==> src/rtl/risc_mem_bridge.sv <==
// Registered request/ready bridge from the RISC load/store unit to a single-port RAM with switch/LED I/O.
// Optional RISC_MEM_BRIDGE_WBUF_EN posts RAM writes (IDLE->RESP, ram_we high during RESP).
module risc_mem_bridge #(
  parameter int          data_width  = 16,
  parameter int          addr_width  = 9,
  parameter int          rd_latency  = 1,
  parameter int unsigned io_led_addr = 32'h100,
  parameter int unsigned io_sw_addr  = 32'h140
) (
  input  logic                  clk,
  input  logic                  reset,
  input  logic [1:0]            cpu_cmd,
  input  logic [addr_width-1:0] cpu_addr,
  input  logic [data_width-1:0] cpu_wdata,
  output logic [data_width-1:0] cpu_rdata,
  output logic                  cpu_ready,
  output logic [addr_width-1:0] ram_addr,
  output logic [data_width-1:0] ram_din,
  output logic                  ram_we,
  input  logic [data_width-1:0] ram_dout,
  input  logic [7:0]            sw,
  output logic [7:0]            led,
  output logic                  err
);

  typedef enum logic [1:0] {
    S_IDLE    = 2'd0,
    S_RD_WAIT = 2'd1,
    S_WR      = 2'd2,
    S_RESP    = 2'd3
  } state_t;

  localparam logic [1:0] CMD_NONE  = 2'b00;
  localparam logic [1:0] CMD_READ  = 2'b01;
  localparam logic [1:0] CMD_WRITE = 2'b10;
  localparam logic [1:0] CMD_RSVD  = 2'b11;

  localparam logic [addr_width-1:0] LED_ADDR = io_led_addr[addr_width-1:0];
  localparam logic [addr_width-1:0] SW_ADDR  = io_sw_addr[addr_width-1:0];
  localparam logic [2:0]            LAT      = 3'(rd_latency);

  state_t                r_state;
  logic [2:0]            r_cnt;
  logic [data_width-1:0] r_rdata;
  logic                  r_ready;
  logic [addr_width-1:0] r_ram_addr;
  logic [data_width-1:0] r_ram_din;
  logic                  r_ram_we;
  logic [7:0]            r_led;
  logic                  r_err;

  logic w_is_led;
  logic w_is_sw;

  assign w_is_led = (cpu_addr == LED_ADDR);
  assign w_is_sw  = (cpu_addr == SW_ADDR);

  // Bridge FSM; every output comes straight from a register here.
  always_ff @(posedge clk or negedge reset) begin
    if (!reset) begin
      r_state    <= S_IDLE;
      r_cnt      <= 3'd0;
      r_rdata    <= '0;
      r_ready    <= 1'b0;
      r_ram_addr <= '0;
      r_ram_din  <= '0;
      r_ram_we   <= 1'b0;
      r_led      <= 8'd0;
      r_err      <= 1'b0;
    end else begin
      r_ready <= 1'b0;
      case (r_state)
        S_IDLE: begin
          case (cpu_cmd)
            CMD_READ: begin
              if (w_is_sw) begin
                r_rdata <= data_width'(sw);
                r_ready <= 1'b1;
                r_state <= S_RESP;
              end else if (w_is_led) begin
                r_rdata <= '0;
                r_ready <= 1'b1;
                r_state <= S_RESP;
              end else begin
                r_ram_addr <= cpu_addr;
                r_cnt      <= LAT;
                r_state    <= S_RD_WAIT;
              end
            end
            CMD_WRITE: begin
              if (w_is_led) begin
                r_led   <= cpu_wdata[7:0];
                r_ready <= 1'b1;
                r_state <= S_RESP;
              end else if (w_is_sw) begin
                r_rdata <= '0;
                r_ready <= 1'b1;
                r_state <= S_RESP;
              end else begin
                r_ram_addr <= cpu_addr;
                r_ram_din  <= cpu_wdata;
                r_ram_we   <= 1'b1;
`ifdef RISC_MEM_BRIDGE_WBUF_EN
                r_ready    <= 1'b1;
                r_state    <= S_RESP;
`else
                r_state    <= S_WR;
`endif
              end
            end
            CMD_RSVD: begin
              r_err   <= 1'b1;
              r_ready <= 1'b1;
              r_state <= S_RESP;
            end
            CMD_NONE: r_state <= S_IDLE;
            default:  r_state <= S_IDLE;
          endcase
        end
        // The counter runs down to zero and then one more edge passes, so ram_dout has settled before capture.
        S_RD_WAIT: begin
          if (r_cnt == 3'd0) begin
            r_rdata <= ram_dout;
            r_ready <= 1'b1;
            r_state <= S_RESP;
          end else begin
            r_cnt <= r_cnt - 3'd1;
          end
        end
        S_WR: begin
          r_ram_we <= 1'b0;
          r_ready  <= 1'b1;
          r_state  <= S_RESP;
        end
        S_RESP: begin
          r_ram_we <= 1'b0;
          r_state  <= S_IDLE;
        end
        default: r_state <= S_IDLE;
      endcase
    end
  end

  assign cpu_rdata = r_rdata;
  assign cpu_ready = r_ready;
  assign ram_addr  = r_ram_addr;
  assign ram_din   = r_ram_din;
  assign ram_we    = r_ram_we;
  assign led       = r_led;
  assign err       = r_err;

endmodule
==> config.mk <==
export PLATFORM = ihp-sg13g2
export DESIGN_NAME = risc_mem_bridge
export DESIGN_NICKNAME = d
export VERILOG_FILES = /design/src/rtl/risc_mem_bridge.sv
export SDC_FILE = /design/constraint.sdc
export NUM_CORES = 1
export LEC_CHECK = 0
export BUFFER_PORTS_ARGS = -buffer_cell sg13g2_buf_2
export CORE_MARGIN = 24
export CORE_UTILIZATION = 25
export CTS_BUF_LIST = sg13g2_buf_8 sg13g2_buf_16
export CTS_CLUSTER_DIAMETER = 100
export DETAILED_ROUTE_END_ITERATION = 16
export PLACE_DENSITY_LB_ADDON = 0.2
export SYNTH_ARGS = -nofsm -noshare
export SYNTH_HDL_FRONTEND = slang
export SYNTH_SLANG_ARGS = --single-unit
==> constraint.sdc <==
create_clock -name clk -period 3.05 [get_ports clk]
set_input_delay 0.4575 -clock clk [delete_from_list [all_inputs] [get_ports clk]]
set_output_delay 0.4575 -clock clk [all_outputs]
set_load 0.02 [all_outputs]
# ---- After elaboration in Yosys (flattened, before gate mapping)
# Index checks and enable logic that the tools add are counted.
dict set report totals {
  regBits 57
  in_bits 53
  out_inout_bits 52
  elab_cells 83
}
dict set report classes {
  n_addsub 1
  eq_ne 22
  muxes 35
  n_bitwise 2
  n_reduce_logical 14
}
# cell count
set ops {}
lappend ops {{$mux W16} 5}
lappend ops {{$pmux W16 S2} 2}
lappend ops {{$mux W9} 4}
lappend ops {{$ne A2 B2 Y1 const B} 10}
lappend ops {{$eq A9 B9 Y1 const B} 2}
lappend ops {{$pmux W9 S2} 1}
lappend ops {{$pmux W2 S4} 2}
lappend ops {{$mux W3} 4}
lappend ops {{$reduce_and A6 Y1} 2}
lappend ops {{$mux W1} 10}
lappend ops {{$ne A3 B3 Y1 const B} 3}
lappend ops {{$eq A2 B2 Y1 const B} 4}
lappend ops {{$reduce_and A4 Y1} 2}
lappend ops {{$mux W2} 3}
lappend ops {{$pmux W1 S3} 2}
lappend ops {{$pmux W3 S2} 1}
lappend ops {{$reduce_bool A2 Y1} 3}
lappend ops {{$reduce_and A5 Y1} 1}
lappend ops {{$eq A2 B1 Y1 const B} 2}
lappend ops {{$logic_not A2 Y1} 2}
lappend ops {{$ne A4 B4 Y1 const B} 1}
lappend ops {{$logic_not A3 Y1} 1}
lappend ops {{$reduce_and A3 Y1} 1}
lappend ops {{$sub A3 B1 Y3 const B} 1}
lappend ops {{4 further kinds} 5}

# ---- Longest topological paths before layout
# Gate-level depths: netlist of the first run.
dict set report logic_depth {
  word_depth 5
  mapped_depth 8
  mapped_depth_nobuf 5
}

# ---- Worst setup path before layout of the first run
# Ideal clock, no wire load.
dict set report synth_path {
  path_kind {in2reg}
  startpoint {input port cpu_addr[7]}
  endpoint {register r_rdata[10], in the netlist cpu_rdata[10]}
  t_arrival_ns 1.260
  required_time_ns 2.931
  setup_slack_ns 1.671
  path_stages 7
  n_path_buf 2
  path_cell_list {nor4_2 > and3_2 > a21o_1 > nand3_1 > buf_4 > buf_8 > mux2_1}
}
dict set report synth_via {
  elab_chain_len 4
}
# item line
set synth_rtl {}
lappend synth_rtl {{from (decl)} 13} ;# input logic [addr_width-1:0] cpu_addr,
lappend synth_rtl {{$eq A9 B9 Y1} 56} ;# assign w_is_sw = (cpu_addr == SW_ADDR);
lappend synth_rtl {{$mux W16} 76} ;# if (w_is_sw) begin
lappend synth_rtl {{$pmux W16 S2} 74} ;# case (cpu_cmd)
lappend synth_rtl {{$pmux W16 S2} 72} ;# case (r_state)
lappend synth_rtl {{to (signal assigned)} 77} ;# r_rdata <= data_width'(sw);
lappend synth_rtl {{to (signal assigned)} 123} ;# r_rdata <= ram_dout;
lappend synth_rtl {{to (decl)} 44} ;# logic [data_width-1:0] r_rdata;
# Parallel ways exist; a longest one is shown, timed or not.
# A chain may end at the register's enable or synchronous reset.

# ---- Final worst setup path of the first run
dict set report layout_path {
  startpoint {input port cpu_addr[7]}
  endpoint {register r_rdata[14], in the netlist cpu_rdata[14]}
}
# Same word-level chain as after synthesis.

==> results.json, run 1 <==
{
  "clkSlewWorstSetupHoldPaths_ns": 0.03,
  "clk_root_buffer_cell": "sg13g2_buf_8",
  "wl_per_cell_um": 32.3,
  "post_route_cells_drive_above_1_share": 0.385,
  "slew_headroom": 0.741,
  "cts-hold-fix-buffers": 0,
  "tightestPinTransition_ns": 0.650,
  "well_tap_count": 0,
  "worst_r2r_startpoint": "r_state[1]",
  "cts-resized-gates": 0,
  "postLayoutCoreUtil": 0.352,
  "min_delay_path_depth": 2,
  "drcViolationCount": 0,
  "firstDrtPassIters": 4,
  "timing_worst_setup_path_type": "input port to flop",
  "cts_sinks": 57,
  "yosysTopAreaCellShare": 0.613,
  "routed_wl_um": 10700,
  "final_hold_viol_count": 0,
  "peakVddDrop_uv": 3010,
  "syn-cell-area_mm2": 0.00456,
  "p_leak_uw": 0.774,
  "cp-end-kind": "flop",
  "crit_path_start_kind": "input port",
  "initial_antenna_violation_count": 0,
  "detailedPlacementHpwl_um": 8550,
  "status": "finished with violations",
  "antennaDiodeCount": 0,
  "die-height_um": 183,
  "portBuffers": 104,
  "drt_first_iter_violations": 85,
  "synth_largest_area_cell": "sg13g2_dfrbpq_1",
  "powerDensity_mw_per_mm2": 536,
  "globalRouteOverflowTotal": 0,
  "area_growth_syn_to_layout_pct": 38.0,
  "critPathRequiredTime_ns": 3.22,
  "critPathCapture": "cpu_rdata[14]",
  "worst_ep_arrival_time_ns": 1.80,
  "flip_flop_and_latch_count_after_synthesis": 57,
  "fanout_violations": 1,
  "tritoncts": "done",
  "die_area_mm2": 0.0335,
  "synthesis.area_per_instance_um2": 23.4,
  "fin_skew_ns": 0.00692,
  "count_of_nets_left_with_antenna_violations_after_detail_routing": 0,
  "numCtsBuffers": 17,
  "grt_pass1_wl_um": 15700,
  "layout_common_cells": "sg13g2_buf_2 (104), sg13g2_dfrbpq_1 (57), sg13g2_mux2_1 (47)",
  "maxCapViolCount": 0,
  "cts_htree_levels": 4,
  "rows": 35,
  "ys_seq_area_frac": 0.613,
  "synth.distinct_cells": 27,
  "failed_checks": "fanout limit",
  "routed-via-count": 1875,
  "hp-class": "flop to flop",
  "design.portCount": 105,
  "syn-instance-count": 195,
  "place.gp.congestion": 0.568,
  "r2r_cells": 6,
  "startpoint": "cpu_addr[7]",
  "layout.nets": 378,
  "grt_max_degree": 17,
  "r2r_setup_slack_ns": 1.45,
  "cp_max_fo": 8,
  "cts_max_path_buffers": 2,
  "part_of_the_cycle_the_worst_path_needs": 0.535,
  "synthFlopType": "sg13g2_dfrbpq_1",
  "total_negative_setup_slacks_ns": 0,
  "synthesis.nets": 248,
  "ys.warnings.count": 1,
  "grt_pass1_vias": 2158,
  "final_period_minus_worst_setup_slack_ns": 1.63,
  "count_of_final_setup_violators": 0,
  "layout_commonest_cell": "sg13g2_buf_2",
  "slew_viol_final": 0,
  "max_freq_mhz": 613,
  "rsz0062_at_grt": "false",
  "coreArea_mm2": 0.0178,
  "cts_post_setup_buffers_inserted": 0,
  "netlist_top_cells_area": "sg13g2_dfrbpq_1 (61%), sg13g2_mux2_1 (19%), sg13g2_and2_1 (3.2%), sg13g2_a21o_1 (2.8%), sg13g2_o21ai_1 (1.6%)",
  "clock_latency_ns": 0.29,
  "routed_vias_inst": 5.68,
  "worstReg2RegEnd": "cpu_rdata[14]",
  "die_width_um": 183,
  "effective_utilization_at_floorplan": 0.255,
  "grtUsageTotal": 0.0442
}
==> layout make-up <==
| type | count | area (um^2) |
|---|---|---|
| clock inverters | 7 | 38.1 |
| multi-input cells | 121 | 1600 |
| clock buffers | 17 | 749 |
| inverters | 6 | 32.7 |
| fillers | 1121 | 11600 |
| flip-flops and latches | 57 | 2790 |
| repair buffers | 122 | 1070 |
==> flip-flops by register name, indices dropped and copies added (netlist names), 2 cells and up <==
| register | cells |
|---|---|
| led | 8 |
| r_state | 2 |
| cpu_rdata | 16 |
| ram_addr | 9 |
| r_cnt | 3 |
| ram_din | 16 |
==> per-layer routing <==
layer / track usage / vias to the layer above / wire [um]
Metal1: - / 993 / -
Metal2: 0.0880 / 870 / 4470
Metal3: 0.0880 / 12 / 6130
Metal4: 0 / 0 / 54
Metal5: 0 / - / 0
==> worst max-delay path, cell delays in order <==
cell and delay [ns]:
sg13g2_buf_2 0.07, sg13g2_nor4_2 0.17, sg13g2_nand3_1 0.28, sg13g2_nand3_1 0.09, sg13g2_nand3_1 0.30, sg13g2_buf_1 0.26
sg13g2_mux2_1 0.18
==> power breakdown <==
part | switching [uW] | internal, uW
Clock | 287 | 790
Sequential | 92.9 | 1390
Combinational | 404 | 408
Total | 783 | 2590
==> synth_stat cells, types with 4 or more instances <==
cell and count:
sg13g2_buf_4 4, sg13g2_nand3_1 5, sg13g2_nor3_1 4, sg13g2_o21ai_1 8, sg13g2_inv_1 6, sg13g2_a21o_1 10, sg13g2_and2_1 16, sg13g2_dfrbpq_1 57
sg13g2_nand2_1 5, sg13g2_a21oi_1 5, sg13g2_mux2_1 47
==> how the worst min path moves through the flow <==
stage | from | end | slack (ns)
floorplan | r_cnt[2] | r_cnt[2] | 0.27
global placement | ram_addr[6] | ram_addr[6] | 0.27
detailed placement | ram_addr[6] | ram_addr[6] | 0.28
CTS | ram_addr[6] | ram_addr[6] | 0.29
global route | err | err | 0.31
finish | ram_addr[6] | ram_addr[6] | 0.29
==> metrics by stage <==
stage	instance area (um^2)	instances	total power, uW	setup slack [ns]	hold slack (ns)
2_1_floorplan	4560	195	2020	1.67	0.274
3_3_place_gp	5500	306	2330	1.14	0.274
3_5_place_dp	5500	306	2330	1.09	0.285
4_1_cts	6290	330	3420	1.36	0.293
5_1_grt	6290	330	3530	1.25	0.313
6_report	6290	330	3370	1.42	0.288
==> cell families (layout without fill, tap and decap cells) <==
group           after synthesis  count (layout)  share of synthesized area
mux                          48              48                      0.191
simple gates                 49              49                      0.104
compound gates               24              24                     0.0561
flops                        57              57                      0.613
buf+inv                      17             152                     0.0358
Note: power is estimated with default switching activity, not from simulation.
==> inputs of run 2 (changes only) <==
clock period = 1.4 ns   (was 3.05 ns; I/O delays follow)
==> run 2 against run 1 <==
  * The run still ends with fanout limit unresolved
  * Sequential power increased by 120%
  * First-iteration DRC count decreased by 31%
  * Global-route usage decreased by 0.056 points
  * Sequential cell count unchanged
  * Sequential share of layout area decreased by 0.89 points
  * Utilization increased by 0.72 points
  * Clock power increased by 120%
  * Critical path depth decreased by 1
  * Wire length about the same
  * Setup slack got worse by 1.2 ns
  * Cell area increased by 2.0%
==> results.json, run 2 (synthesis gave the netlist of run 1 again) <==
{
  "die-height_um": 183,
  "cts_sinks": 57,
  "critPathRequiredTime_ns": 1.57,
  "portBuffers": 104,
  "die_width_um": 183,
  "grt_pass1_vias": 2120,
  "crit_path_start_kind": "flop",
  "r2r_setup_slack_ns": 0.25,
  "final_period_minus_worst_setup_slack_ns": 1.15,
  "clkSlewWorstSetupHoldPaths_ns": 0.03,
  "clk_root_buffer_cell": "sg13g2_buf_8",
  "routed_vias_inst": 5.43,
  "wl_per_cell_um": 31.6,
  "worstReg2RegEnd": "cpu_rdata[6]",
  "seqCellArea_mm2": 0.00279,
  "routed_wl_um": 10600,
  "slew_headroom": 0.908,
  "count_of_final_setup_violators": 0,
  "layout_common_cells": "sg13g2_buf_2 (108), sg13g2_dfrbpq_1 (57), sg13g2_mux2_1 (47)",
  "worst_ep_arrival_time_ns": 1.32,
  "layout_commonest_cell": "sg13g2_buf_2",
  "layout.nets": 385,
  "count_of_nets_left_with_antenna_violations_after_detail_routing": 0,
  "firstDrtPassIters": 4,
  "fin_skew_ns": 0.00648,
  "startpoint": "r_state[0]",
  "initial_antenna_violation_count": 0,
  "r2r_cells": 6,
  "die_area_mm2": 0.0335,
  "detailedPlacementHpwl_um": 8530,
  "grt_max_degree": 17,
  "timing_worst_setup_path_type": "flop to flop",
  "dpl.cell_count": 313,
  "antennaDiodeCount": 0,
  "final_hold_viol_count": 0,
  "cp-end-kind": "flop",
  "cts-resized-gates": 0,
  "final_cell_count_no_fill": 337,
  "peakVddDrop_uv": 8980,
  "tritoncts": "done",
  "numCtsBuffers": 17,
  "drt_first_iter_violations": 59,
  "cts-hold-fix-buffers": 0,
  "place_area_mm2": 0.00563,
  "coreArea_mm2": 0.0178,
  "multiInputGateArea_mm2": 0.00160,
  "fanout_violations": 1,
  "well_tap_count": 0,
  "area_growth_syn_to_layout_pct": 40.8,
  "crit_path_setup_slack_layout_ns": 0.249,
  "tightestPinTransition_ns": 0.231,
  "status": "finished with violations",
  "grt_pass1_wl_um": 15500,
  "grtUsageTotal": 0.0436,
  "finish.instance_area_mm2": 0.00642,
  "hp-class": "input port to flop",
  "globalRouteOverflowTotal": 0,
  "cp_max_fo": 8,
  "dp_worst_setup_slack_ns": 0.0511,
  "powerDensity_mw_per_mm2": 1150,
  "place.gp.congestion": 0.573,
  "design.portCount": 105,
  "critPathCapture": "cpu_rdata[6]",
  "slew_viol_final": 0,
  "postLayoutCoreUtil": 0.360,
  "post_route_cells_drive_above_1_share": 0.407,
  "effective_utilization_at_floorplan": 0.255,
  "max_freq_mhz": 869,
  "drcViolationCount": 0,
  "part_of_the_cycle_the_worst_path_needs": 0.822,
  "rsz0062_at_grt": "false",
  "worst_r2r_startpoint": "r_state[0]",
  "maxCapViolCount": 0,
  "cts_post_setup_buffers_inserted": 0,
  "failed_checks": "fanout limit",
  "rows": 35,
  "clock_latency_ns": 0.29,
  "total_negative_setup_slacks_ns": 0,
  "routed-via-count": 1829,
  "cts_htree_levels": 4,
  "p_leak_uw": 0.763,
  "nFillCells": 1132,
  "cts_max_path_buffers": 2
}
run 2: cell types whose count changed in the layout (fill, tap and decap cells not counted):
| cell | previous run | this run |
|---|---|---|
| sg13g2_buf_2 | 104 | 108 |
| sg13g2_buf_4 | 0 | 3 |
| sg13g2_buf_8 | 1 | 4 |
| sg13g2_buf_1 | 18 | 15 |
run 2: per-stage QoR:
| step | total power [uW] | hold WS [ns] |
|---|---|---|
| floorplan | 4410 | 0.274 |
| finish | 7390 | 0.117 |
| global route | 7740 | 0.101 |
| global placement | 5120 | 0.272 |
| CTS | 7500 | 0.0915 |
| detailed placement | 5120 | 0.277 |
run 2: per-layer routing:
| metal | GRT usage | part of all wire | wire length (um) | up-vias |
|---|---|---|---|---|
| Metal5 | 0 | 0 | 0 | - |
| Metal4 | 0 | 0 | 0 | 0 |
| Metal3 | 0.0909 | 0.58 | 6190 | 0 |
| Metal2 | 0.0817 | 0.42 | 4460 | 823 |
| Metal1 | - | - | - | 1006 |
run 2: worst min-delay path by stage:
stage	cells after the start	endpoint	start
after floorplan	2	r_cnt[2]	r_cnt[2]
after global placement	1	err	err
after detailed placement	1	err	err
after CTS	2	ram_din[15]	cpu_wdata[15]
after global routing	2	ram_din[13]	cpu_wdata[13]
final	2	ram_din[15]	cpu_wdata[15]
run 2: critical path, stage by stage, from the launching register on:
cell	delay (ns)
sg13g2_dfrbpq_1	0.23
sg13g2_nor2b_1	0.14
sg13g2_buf_1	0.21
sg13g2_buf_1	0.19
sg13g2_and2_1	0.12
sg13g2_a21o_1	0.07
sg13g2_mux2_1	0.09
run 2: final cells by class:
type                       instances  area share
clock buffer                      17       0.117
clock inverter                     7     0.00594
inverter                           6     0.00509
multi-input combinational        121       0.250
sequential                        57       0.435
timing repair buffer             129       0.187
run 2: where the power goes:
part,total (uW),internal [uW],switching [uW]
sequential,3230,3030,198
clock,2350,1720,631
combinational,1810,935,880
==> inputs of run 3 (changes only) <==
clock period = 1.1 ns   (was 1.4 ns; I/O delays follow)
==> run 3 against run 2 <==
  * The run still ends with fanout limit unresolved
  * Sequential cell count did not move
  * Setup slack worse by 0.18 ns
  * Non-clock buffer count up 25
  * Via count grew 4.3%
  * First-iteration DRC count decreased by 8.5%
  * Largest power group unchanged
==> results.json, run 3 (synthesis gave the netlist of run 1 again) <==
{
  "grt_pass1_wl_um": 16000,
  "cp_max_fo": 5,
  "firstDrtPassIters": 4,
  "portBuffers": 104,
  "startpoint": "r_state[1]",
  "dp_worst_setup_slack_ns": -0.136,
  "status": "finished with violations",
  "peakVddDrop_uv": 14000,
  "initial_antenna_violation_count": 0,
  "cts_htree_levels": 4,
  "clkSlewWorstSetupHoldPaths_ns": 0.03,
  "die_width_um": 183,
  "failed_checks": "fanout limit",
  "wl_per_cell_um": 29.4,
  "detailedPlacementHpwl_um": 8690,
  "crit_path_start_kind": "flop",
  "timing.hold.ws_ns": 0.0706,
  "drcViolationCount": 0,
  "coreArea_mm2": 0.0178,
  "drt_first_iter_violations": 54,
  "maxCapViolCount": 0,
  "final_hold_viol_count": 0,
  "timing_worst_setup_path_type": "flop to flop",
  "critPathTopFamily": "simple AND/OR/NAND/NOR gates",
  "crit_path_setup_slack_layout_ns": 0.0705,
  "cts_max_path_buffers": 2,
  "fanout_violations": 1,
  "p_leak_uw": 0.753,
  "well_tap_count": 0,
  "place.gp.congestion": 0.578,
  "grt_max_degree": 17,
  "layout.nets": 410,
  "fin_skew_ns": 0.00312,
  "critical_path.max_stage_delay_ns": 0.20,
  "slew_headroom": 0.911,
  "place_area_mm2": 0.00589,
  "detailroute.wirelength.metal3_um": 6210,
  "worst_r2r_startpoint": "r_state[1]",
  "critical-path-slowest-cell": "sg13g2_dfrbpq_2",
  "cp-end-kind": "flop",
  "tightestPinTransition_ns": 0.222,
  "globalRouteOverflowTotal": 0,
  "metal2_wirelength_um": 4410,
  "worst_ep_arrival_time_ns": 1.20,
  "die_area_mm2": 0.0335,
  "count_of_final_setup_violators": 0,
  "clk_root_buffer_cell": "sg13g2_buf_8",
  "grt_pass1_vias": 2289,
  "antennaDiodeCount": 0,
  "rows": 35,
  "die-height_um": 183,
  "hold_path.startpoint": "cpu_wdata[13]",
  "cts-hold-fix-buffers": 0,
  "hp-class": "input port to flop",
  "grtUsageTotal": 0.0449,
  "total_negative_setup_slacks_ns": 0,
  "clock_latency_ns": 0.29,
  "effective_utilization_at_floorplan": 0.255,
  "routed-via-count": 1907,
  "critPathRequiredTime_ns": 1.27,
  "post_route_cells_drive_above_1_share": 0.417,
  "cp_common_cell": "sg13g2_buf_4",
  "detailroute.wirelength.metal4_um": 35,
  "final_period_minus_worst_setup_slack_ns": 1.03,
  "powerDensity_mw_per_mm2": 1430,
  "max_freq_mhz": 971,
  "area_growth_syn_to_layout_pct": 46.9,
  "tritoncts": "done",
  "rsz0062_at_grt": "false",
  "cp_num_buf_inv": 2,
  "path_cells": "nor2_2 > nand2_2 > a21o_1 > nand3_1 > buf_4 > buf_4 > mux2_1",
  "cts_sinks": 57,
  "routed_vias_inst": 5.27,
  "count_of_nets_left_with_antenna_violations_after_detail_routing": 0,
  "routed_wl_um": 10700,
  "slew_viol_final": 0,
  "design.portCount": 105,
  "numCtsBuffers": 17,
  "part_of_the_cycle_the_worst_path_needs": 0.936,
  "finish.instance_area_mm2": 0.00669,
  "layout_commonest_cell": "sg13g2_buf_2",
  "layout_common_cells": "sg13g2_buf_2 (111), sg13g2_dfrbpq_1 (55), sg13g2_mux2_1 (47)",
  "nFillCells": 1107
}
run 3: changes by cell type in the layout (fill, tap and decap cells not counted), sizes merged:
| cell | before | now |
|---|---|---|
| buf | 146 | 171 |
run 3: metal layers:
metal   vias to the layer above  global-route usage  part of all wire
Metal1                     1061                   -                 -
Metal2                      842              0.0864              0.41
Metal3                        4              0.0916              0.58
Metal4                        0                   0            0.0033
Metal5                        -                   0                 0
run 3: layout make-up:
| cell class | instances | area, um^2 | area share |
|---|---|---|---|
| flip-flops and latches | 57 | 2800 | 0.418 |
| multi-input cells | 121 | 1610 | 0.240 |
| repair buffers | 154 | 1470 | 0.219 |
| clock buffers | 17 | 749 | 0.112 |
| clock inverters | 7 | 38.1 | 0.00569 |
| inverters | 6 | 32.7 | 0.00488 |
run 3: power breakdown:
part | switching [uW] | total [uW] | internal (uW)
clock | 804 | 2990 | 2190
combinational | 1160 | 2500 | 1350
sequential | 245 | 4110 | 3860
total | 2200 | 9600 | 7400
run 3: path summary, 6_finish.rpt:
path                       cells after the start      endpoint  slack, ns
setup / recovery                               7  cpu_rdata[5]       0.07
hold / removal                                 2   ram_din[13]       0.07
setup reg to reg                               7  cpu_rdata[5]       0.07
hold reg to reg                                1           err       0.28
max in group asynchronous                      3  cpu_rdata[8]       0.63
min in group asynchronous                      1           err       0.15
run 3: per-stage QoR:
step / power (uW) / util / cells
after floorplan: 5610 / - / 195
after global placement: 6680 / 0.330 / 337
after detailed placement: 6690 / 0.330 / 337
after CTS: 9710 / 0.374 / 361
after global routing: 10100 / 0.375 / 362
final: 9600 / 0.375 / 362
run 3: what timing repair did:
item,CTS,global route
setup buffers,0,1
setup endpoints to repair,0,17
gates resized for setup,0,5
